[src/rtl/alu_pkg.sv]
// Opcode encodings and FSM state type shared by the sequential ALU and its sub-blocks.
package alu_pkg;

    localparam logic [4:0] Add  = 5'b00000;
    localparam logic [4:0] Sub  = 5'b00001;
    localparam logic [4:0] And  = 5'b00010;
    localparam logic [4:0] Or   = 5'b00011;
    localparam logic [4:0] Shr  = 5'b00100;
    localparam logic [4:0] Shra = 5'b00101;
    localparam logic [4:0] Shl  = 5'b00110;
    localparam logic [4:0] Ror  = 5'b00111;
    localparam logic [4:0] Rol  = 5'b01000;
    localparam logic [4:0] Div  = 5'b01100;
    localparam logic [4:0] Mul  = 5'b01101;
    localparam logic [4:0] Neg  = 5'b01110;
    localparam logic [4:0] Not  = 5'b01111;

    typedef enum logic [1:0] {
        StIdle,
        StRun,
        StFix,
        StDone
    } state_t;

    function automatic logic is_multi_cycle(input logic [4:0] op);
        return (op == Mul) || (op == Div);
    endfunction

endpackage

[src/rtl/seq_muldiv_core.sv]
// Iterative signed multiply (radix-2 Booth) and signed divide (restoring on magnitudes)
// with its own step counter; result is combinational from the iteration registers.
module seq_muldiv_core #(
    parameter int unsigned WIDTH = 32
) (
    input  logic                 clk,
    input  logic                 clr,
    input  logic                 load,
    input  logic                 step,
    input  logic                 is_div,
    input  logic [WIDTH-1:0]     a,
    input  logic [WIDTH-1:0]     b,
    output logic                 last,
    output logic [2*WIDTH-1:0]   result,
    output logic                 dbz
);

    localparam int unsigned CW = $clog2(WIDTH + 1);

    logic [WIDTH:0]   acc_q, acc_d;
    logic [WIDTH-1:0] mq_q, mq_d;
    logic             qm1_q, qm1_d;
    logic [WIDTH-1:0] m_q;
    logic [WIDTH-1:0] a_q;
    logic             sa_q, sb_q, div_q, dbz_q;
    logic [CW-1:0]    cnt_q;

    logic [WIDTH-1:0] a_abs, b_abs;
    logic [WIDTH:0]   m_ext, booth_sum, shifted, trial;
    logic             ge;
    logic [WIDTH-1:0] quo_fix, rem_fix;

    assign a_abs = a[WIDTH-1] ? -a : a;
    assign b_abs = b[WIDTH-1] ? -b : b;
    assign m_ext = {m_q[WIDTH-1], m_q};

    always_comb begin
        unique case ({mq_q[0], qm1_q})
            2'b01:   booth_sum = acc_q + m_ext;
            2'b10:   booth_sum = acc_q - m_ext;
            default: booth_sum = acc_q;
        endcase
    end

    // Restoring step: bring in next dividend bit, subtract divisor only if it fits.
    assign shifted = {acc_q[WIDTH-1:0], mq_q[WIDTH-1]};
    assign trial   = shifted - {1'b0, m_q};
    assign ge      = shifted >= {1'b0, m_q};

    always_comb begin
        acc_d = acc_q;
        mq_d  = mq_q;
        qm1_d = qm1_q;
        if (div_q) begin
            acc_d = ge ? trial : shifted;
            mq_d  = {mq_q[WIDTH-2:0], ge};
        end else begin
            {acc_d, mq_d, qm1_d} = {booth_sum[WIDTH], booth_sum, mq_q};
        end
    end

    always_ff @(posedge clk) begin
        if (clr) begin
            acc_q <= '0;
            mq_q  <= '0;
            qm1_q <= 1'b0;
            m_q   <= '0;
            a_q   <= '0;
            sa_q  <= 1'b0;
            sb_q  <= 1'b0;
            div_q <= 1'b0;
            dbz_q <= 1'b0;
            cnt_q <= '0;
        end else if (load) begin
            acc_q <= '0;
            mq_q  <= is_div ? a_abs : b;
            qm1_q <= 1'b0;
            m_q   <= is_div ? b_abs : a;
            a_q   <= a;
            sa_q  <= a[WIDTH-1];
            sb_q  <= b[WIDTH-1];
            div_q <= is_div;
            dbz_q <= is_div && (b == '0);
            cnt_q <= CW'(WIDTH);
        end else if (step) begin
            acc_q <= acc_d;
            mq_q  <= mq_d;
            qm1_q <= qm1_d;
            cnt_q <= cnt_q - CW'(1);
        end
    end

    assign last    = (cnt_q == CW'(1));
    assign quo_fix = (sa_q ^ sb_q) ? -mq_q : mq_q;
    assign rem_fix = sa_q ? -acc_q[WIDTH-1:0] : acc_q[WIDTH-1:0];
    assign dbz     = dbz_q;

    always_comb begin
        if (dbz_q) begin
            result = {a_q, {WIDTH{1'b1}}};
        end else if (div_q) begin
            result = {rem_fix, quo_fix};
        end else begin
            result = {acc_q[WIDTH-1:0], mq_q};
        end
    end

endmodule

[src/rtl/seq_alu.sv]
// Registered ALU with start/busy/done handshake; single-cycle ops complete in one clock,
// Mul/Div iterate in seq_muldiv_core.
module seq_alu
    import alu_pkg::*;
#(
    parameter int unsigned WIDTH = 32,
    parameter int unsigned SHW   = $clog2(WIDTH)
) (
    input  logic                 clk,
    input  logic                 clr,
    input  logic                 start,
    input  logic [4:0]           opcode,
    input  logic [WIDTH-1:0]     Ra,
    input  logic [WIDTH-1:0]     Rb,
    output logic [2*WIDTH-1:0]   Rc,
    output logic                 busy,
    output logic                 done,
    output logic                 div_by_zero,
    output logic                 illegal_op
);

    state_t             state_q, state_d;
    logic [2*WIDTH-1:0] rc_q, rc_d;
    logic               dbz_q, dbz_d;
    logic               ill_q, ill_d;

    logic               load;
    logic               core_last;
    logic               core_dbz;
    logic [2*WIDTH-1:0] core_result;

    logic [SHW-1:0]     shamt;
    logic [WIDTH-1:0]   sc_res;
    logic               sc_ill;

    assign shamt = Rb[SHW-1:0];

    always_comb begin
        sc_res = '0;
        sc_ill = 1'b0;
        case (opcode)
            Add:     sc_res = Ra + Rb;
            Sub:     sc_res = Ra - Rb;
            And:     sc_res = Ra & Rb;
            Or:      sc_res = Ra | Rb;
            Shr:     sc_res = Ra >> shamt;
            Shra:    sc_res = $signed(Ra) >>> shamt;
            Shl:     sc_res = Ra << shamt;
            Ror:     sc_res = (Ra >> shamt) | (Ra << (WIDTH - shamt));
            Rol:     sc_res = (Ra << shamt) | (Ra >> (WIDTH - shamt));
            Neg:     sc_res = -Ra;
            Not:     sc_res = ~Ra;
            default: sc_ill = 1'b1;
        endcase
    end

    always_comb begin
        state_d = state_q;
        rc_d    = rc_q;
        dbz_d   = dbz_q;
        ill_d   = ill_q;
        load    = 1'b0;
        unique case (state_q)
            StIdle, StDone: begin
                state_d = StIdle;
                if (start) begin
                    dbz_d = 1'b0;
                    ill_d = 1'b0;
                    if (is_multi_cycle(opcode)) begin
                        load    = 1'b1;
                        state_d = StRun;
                    end else begin
                        rc_d    = {{WIDTH{1'b0}}, sc_res};
                        ill_d   = sc_ill;
                        state_d = StDone;
                    end
                end
            end
            StRun: begin
                if (core_last) state_d = StFix;
            end
            StFix: begin
                rc_d    = core_result;
                dbz_d   = core_dbz;
                state_d = StDone;
            end
            default: state_d = StIdle;
        endcase
    end

    always_ff @(posedge clk) begin
        if (clr) begin
            state_q <= StIdle;
            rc_q    <= '0;
            dbz_q   <= 1'b0;
            ill_q   <= 1'b0;
        end else begin
            state_q <= state_d;
            rc_q    <= rc_d;
            dbz_q   <= dbz_d;
            ill_q   <= ill_d;
        end
    end

    seq_muldiv_core #(
        .WIDTH (WIDTH)
    ) u_core (
        .clk    (clk),
        .clr    (clr),
        .load   (load),
        .step   (state_q == StRun),
        .is_div (opcode == Div),
        .a      (Ra),
        .b      (Rb),
        .last   (core_last),
        .result (core_result),
        .dbz    (core_dbz)
    );

    assign Rc          = rc_q;
    assign busy        = (state_q == StRun) || (state_q == StFix);
    assign done        = (state_q == StDone);
    assign div_by_zero = dbz_q;
    assign illegal_op  = ill_q;

endmodule
[config.mk]
export PLATFORM = ihp-sg13g2
export DESIGN_NAME = seq_alu
export DESIGN_NICKNAME = d
export VERILOG_FILES = /design/src/rtl/alu_pkg.sv /design/src/rtl/seq_muldiv_core.sv /design/src/rtl/seq_alu.sv
export SDC_FILE = /design/constraint.sdc
export NUM_CORES = 2
export LEC_CHECK = 0
export BUFFER_PORTS_ARGS = -buffer_cell sg13g2_buf_2
export CORE_MARGIN = 24
export CORE_UTILIZATION = 43
export CTS_CLUSTER_SIZE = 5
export DETAILED_ROUTE_END_ITERATION = 8
export PLACE_DENSITY_LB_ADDON = 0.05
export SLEW_MARGIN = 5
export SYNTH_ARGS = -nofsm -noshare
export SYNTH_HDL_FRONTEND = slang
export SYNTH_SLANG_ARGS = --single-unit
[constraint.sdc]
create_clock -name clk -period 3 [get_ports clk]
set_input_delay 0 -clock clk [delete_from_list [all_inputs] [get_ports clk]]
set_output_delay 0 -clock clk [all_outputs]
set_load 0.05 [all_outputs]
==> impl_metrics.py <==
metrics = {
    "status": {
        "status": "complete, but fails checks",
        "violations": "setup timing",
    },
    "worst_setup_path": {
        "critPathMaxStageDelay_ns": 0.25,
        "r2r_setup_slack_ns": -0.005,
        "cp_max_fo": 7,
        "r2r-end": "u_core.acc_q[25]",
        "critical_path_required_ns": 3.16,
        "cp.arrival_ns": 3.16,
        "crit_chain": "nor2b_1, buf_8, buf_2, a21oi_1, xnor2_1, nor4_2, buf_1, nand3_1, nand2_1, or4_1, nand3_1, a22oi_1, buf_4, o21ai_1, o21ai_1, a21oi_1, a21oi_1, mux2_1, xor2_1, o21ai_1, o21ai_1",
        "crit_slowest_cell": "dfrbpq_1",
        "start_kind": "register",
        "critPathMostFrequentCell": "o21ai_1",
        "endpoint_kind": "register",
        "r2r_start": "u_core.mq_q[0]",
        "critPathKind": "reg -> reg",
        "reg2regPathDepth": 21,
    },
    "cts": {
        "clk_latency_ns": 0.29,
        "htreeDepth": 3,
        "cts.sinks": 207,
        "cts_made_buffers": 51,
        "cts-root-buf": "buf_16",
        "path_clk_slew_ns": 0.02,
        "cts_tree": "done",
        "clock_path_buffers": 3,
    },
    "pwr": {
        "power_uw": 11800,
        "p_leak_uw": 3.94,
        "powerDensity_nw_per_um2": 198,
        "peakVddDrop_v": 0.00717,
    },
    "job": {
        "drv_cap": 0,
    },
    "detailed_routing": {
        "vias_per_cell": 6.86,
        "drtIter0Drc": 3629,
        "via_count": 35646,
        "wl_um": 184000,
        "wl_metal2_um": 82500,
        "wl_per_cell_um": 35.5,
        "dr_wl_metal4_um": 18900,
        "detail-route-antenna-nets": 0,
        "drc": 0,
        "wl_metal3_um": 82200,
        "drt-pass1-iter-count": 7,
    },
    "floorplan": {
        "die-area_um2": 157000,
        "die_w_um": 396,
        "rows": 91,
        "io_pins": 140,
        "tapCellCount": 0,
        "die_height_um": 396,
        "design.core.area_um2": 120000,
        "initial_core_util_pct": 43.6,
    },
    "sta": {
        "final-hold-violation-count": 0,
        "fin_crit_ns": 3.01,
        "drv_fanout": 0,
        "max-slew-margin-rel_pct": 73.6,
        "skew_ns": 0.0151,
        "period_share_pct": 100,
        "fin_setup_tns_ns": -0.00526,
        "timing.fmax_mhz": 333,
        "setup_viol": 1,
        "maxSlewViolCount": 0,
        "worst_pin_slew_ns": 0.662,
        "fin_ws_ns": -0.00526,
        "rsz0062_at_grt": "yes",
    },
    "final_layout": {
        "post-route-util_pct": 49.7,
        "fin_nets": 5265,
        "fin_cells": 5198,
        "num_antenna_cells": 0,
        "drive_above_1_share_pct": 7.39,
        "area_delta_synth_final_pct": 14.0,
    },
    "yosys": {
        "synth_top_flop_cell": "dfrbpq_1",
        "synthTopCellsByArea": "dfrbpq_1 (19%), a21oi_1 (8.6%), xnor2_1 (8.2%)",
        "syn_inst": 4531,
        "synthDistinctLibCells": 43,
        "netlist_area_um2": 52200,
        "ys_seq_area_share_pct": 19.4,
        "ys_top_cells_by_count": "nand2_1 (569), buf_1 (531), a21oi_1 (497)",
        "synth_most_common_cell": "nand2_1",
        "synth_top_area_share_pct": 19.4,
        "ys_warn_count": 1,
        "synth_largest_area_cell": "dfrbpq_1",
        "avgSynthCellArea_um2": 11.5,
        "synth-seq-cells": 207,
    },
    "global_route": {
        "grt_usage_pct": 14.6,
        "grt-ovfl-total": 0,
        "grt_pass1_wl_um": 262000,
        "grt_pass1_vias": 33260,
        "antenna_found_initial": 1,
        "grt_start_max_net_pins": 9,
    },
    "placement": {
        "pre_cts_slack_ns": -0.0849,
        "gp_congestion": 0.601,
        "io_buffers": 139,
        "place_inst": 5087,
        "dp.final_hpwl_um": 155000,
    },
    "min_path": {
        "whs_endpoint": "u_core.m_q[7]",
        "worstHoldPathCells": 4,
        "hold_class": "in -> reg",
        "min_from": "Rb[7]",
    },
}
## area by class of cell
class | instances | area [um^2]
Clock buffer | 58 | 2610
Fill cell | 7790 | 60200
Inverter | 117 | 640
Multi-Input combinational cell | 3556 | 36100
Sequential cell | 207 | 10200
Tie cell | 207 | 1500
Timing Repair Buffer | 1053 | 8480
## power breakdown
group / switching (uW) / internal, uW / total, uW
sequential: 76.8 / 3910 / 3990
combinational: 2450 / 1450 / 3900
clock: 1130 / 2780 / 3910
## metal layers
metal	global-route usage, %	part of all wire (%)
Metal2	34.8	45
Metal3	23.5	45
Metal4	1.26	10
Metal5	0.0663	0.53
## how the worst max path moves through the flow
stage                         from                to  slack (ns)  cells after the start
detailed placement           Rb[0]            Rc[26]       -0.08                     21
global route        u_core.mq_q[0]  u_core.acc_q[25]       -0.18                     21
finish              u_core.mq_q[0]  u_core.acc_q[25]      -0.005                     21
floorplan            u_core.m_q[0]  u_core.acc_q[32]        0.23                     25
global placement             Rb[0]            Rc[26]       -0.11                     21
CTS                  u_core.m_q[0]  u_core.acc_q[32]      0.0008                     19
## registers in the layout, summed over array words and instances (netlist names)
name and flops:
u_core.m_q 32, u_core.acc_q 33, div_by_zero 1, u_core.dbz 1
u_core.cnt_q 6, illegal_op 1, u_core.mq_q 32, u_core.qm1_q 1
u_core.sb_q 1, u_core.div_q 1, state_q 2, u_core.a_q 31
Rc 64, u_core.sa_q 1
## cell families (layout without fill, tap and decap cells)
family | after synthesis | count (layout) | share of synthesized area (%)
simple gates | 1761 | 1761 | 28.7
other cells | 1 | 207 | 0.0139
xor+xnor | 370 | 370 | 10.3
flops | 207 | 207 | 19.4
compound gates | 1312 | 1312 | 25.7
buf+inv | 767 | 1228 | 11.6
mux | 113 | 113 | 4.27
## placed cells by master, fill, tap and decap left out, types with 52 or more instances in the layout
cell | netlist | routed
a21o_1 | 60 | 59
a21oi_1 | 497 | 493
a221oi_1 | 186 | 186
a22oi_1 | 152 | 152
and2_1 | 81 | 81
buf_1 | 531 | 790
buf_16 | 2 | 57
buf_2 | 72 | 219
dfrbpq_1 | 207 | 200
inv_1 | 116 | 115
mux2_1 | 104 | 104
nand2_1 | 569 | 569
nand2b_1 | 84 | 82
nand3_1 | 133 | 133
nand4_1 | 52 | 52
nor2_1 | 420 | 418
nor2b_1 | 80 | 78
nor3_1 | 142 | 140
o21ai_1 | 414 | 414
or2_1 | 53 | 53
tiehi | 1 | 207
xnor2_1 | 296 | 296
xor2_1 | 74 | 74
## stage by stage
stage                     cell area [um^2]  hold slack (ns)
after floorplan                      53700            0.155
after global placement               56200            0.211
after detailed placement             56200            0.205
after CTS                            59000          0.00345
after global routing                 59500           0.0376
final                                59500           0.0962
## critical path, delay by kind of cell (launching register included)
family                    cells  cell delay (ns)
AOI/OAI and AO/OA             8             0.88
and+or+nand+nor               6             0.81
buffers and inverters         4             0.49
xor gates and xnor gates      2             0.26
DFF                           1             0.25
muxes                         1             0.18
## what timing repair did
action	in CTS	in global routing
setup buffers	0	41
gates resized for setup	1	48
hold buffers	12	0
endpoints found under the hold margin	21	0
cloned	0	0
endpoints found under the setup margin	2	40
pin swaps	2	30
Note: power is estimated with default switching activity, not from simulation.
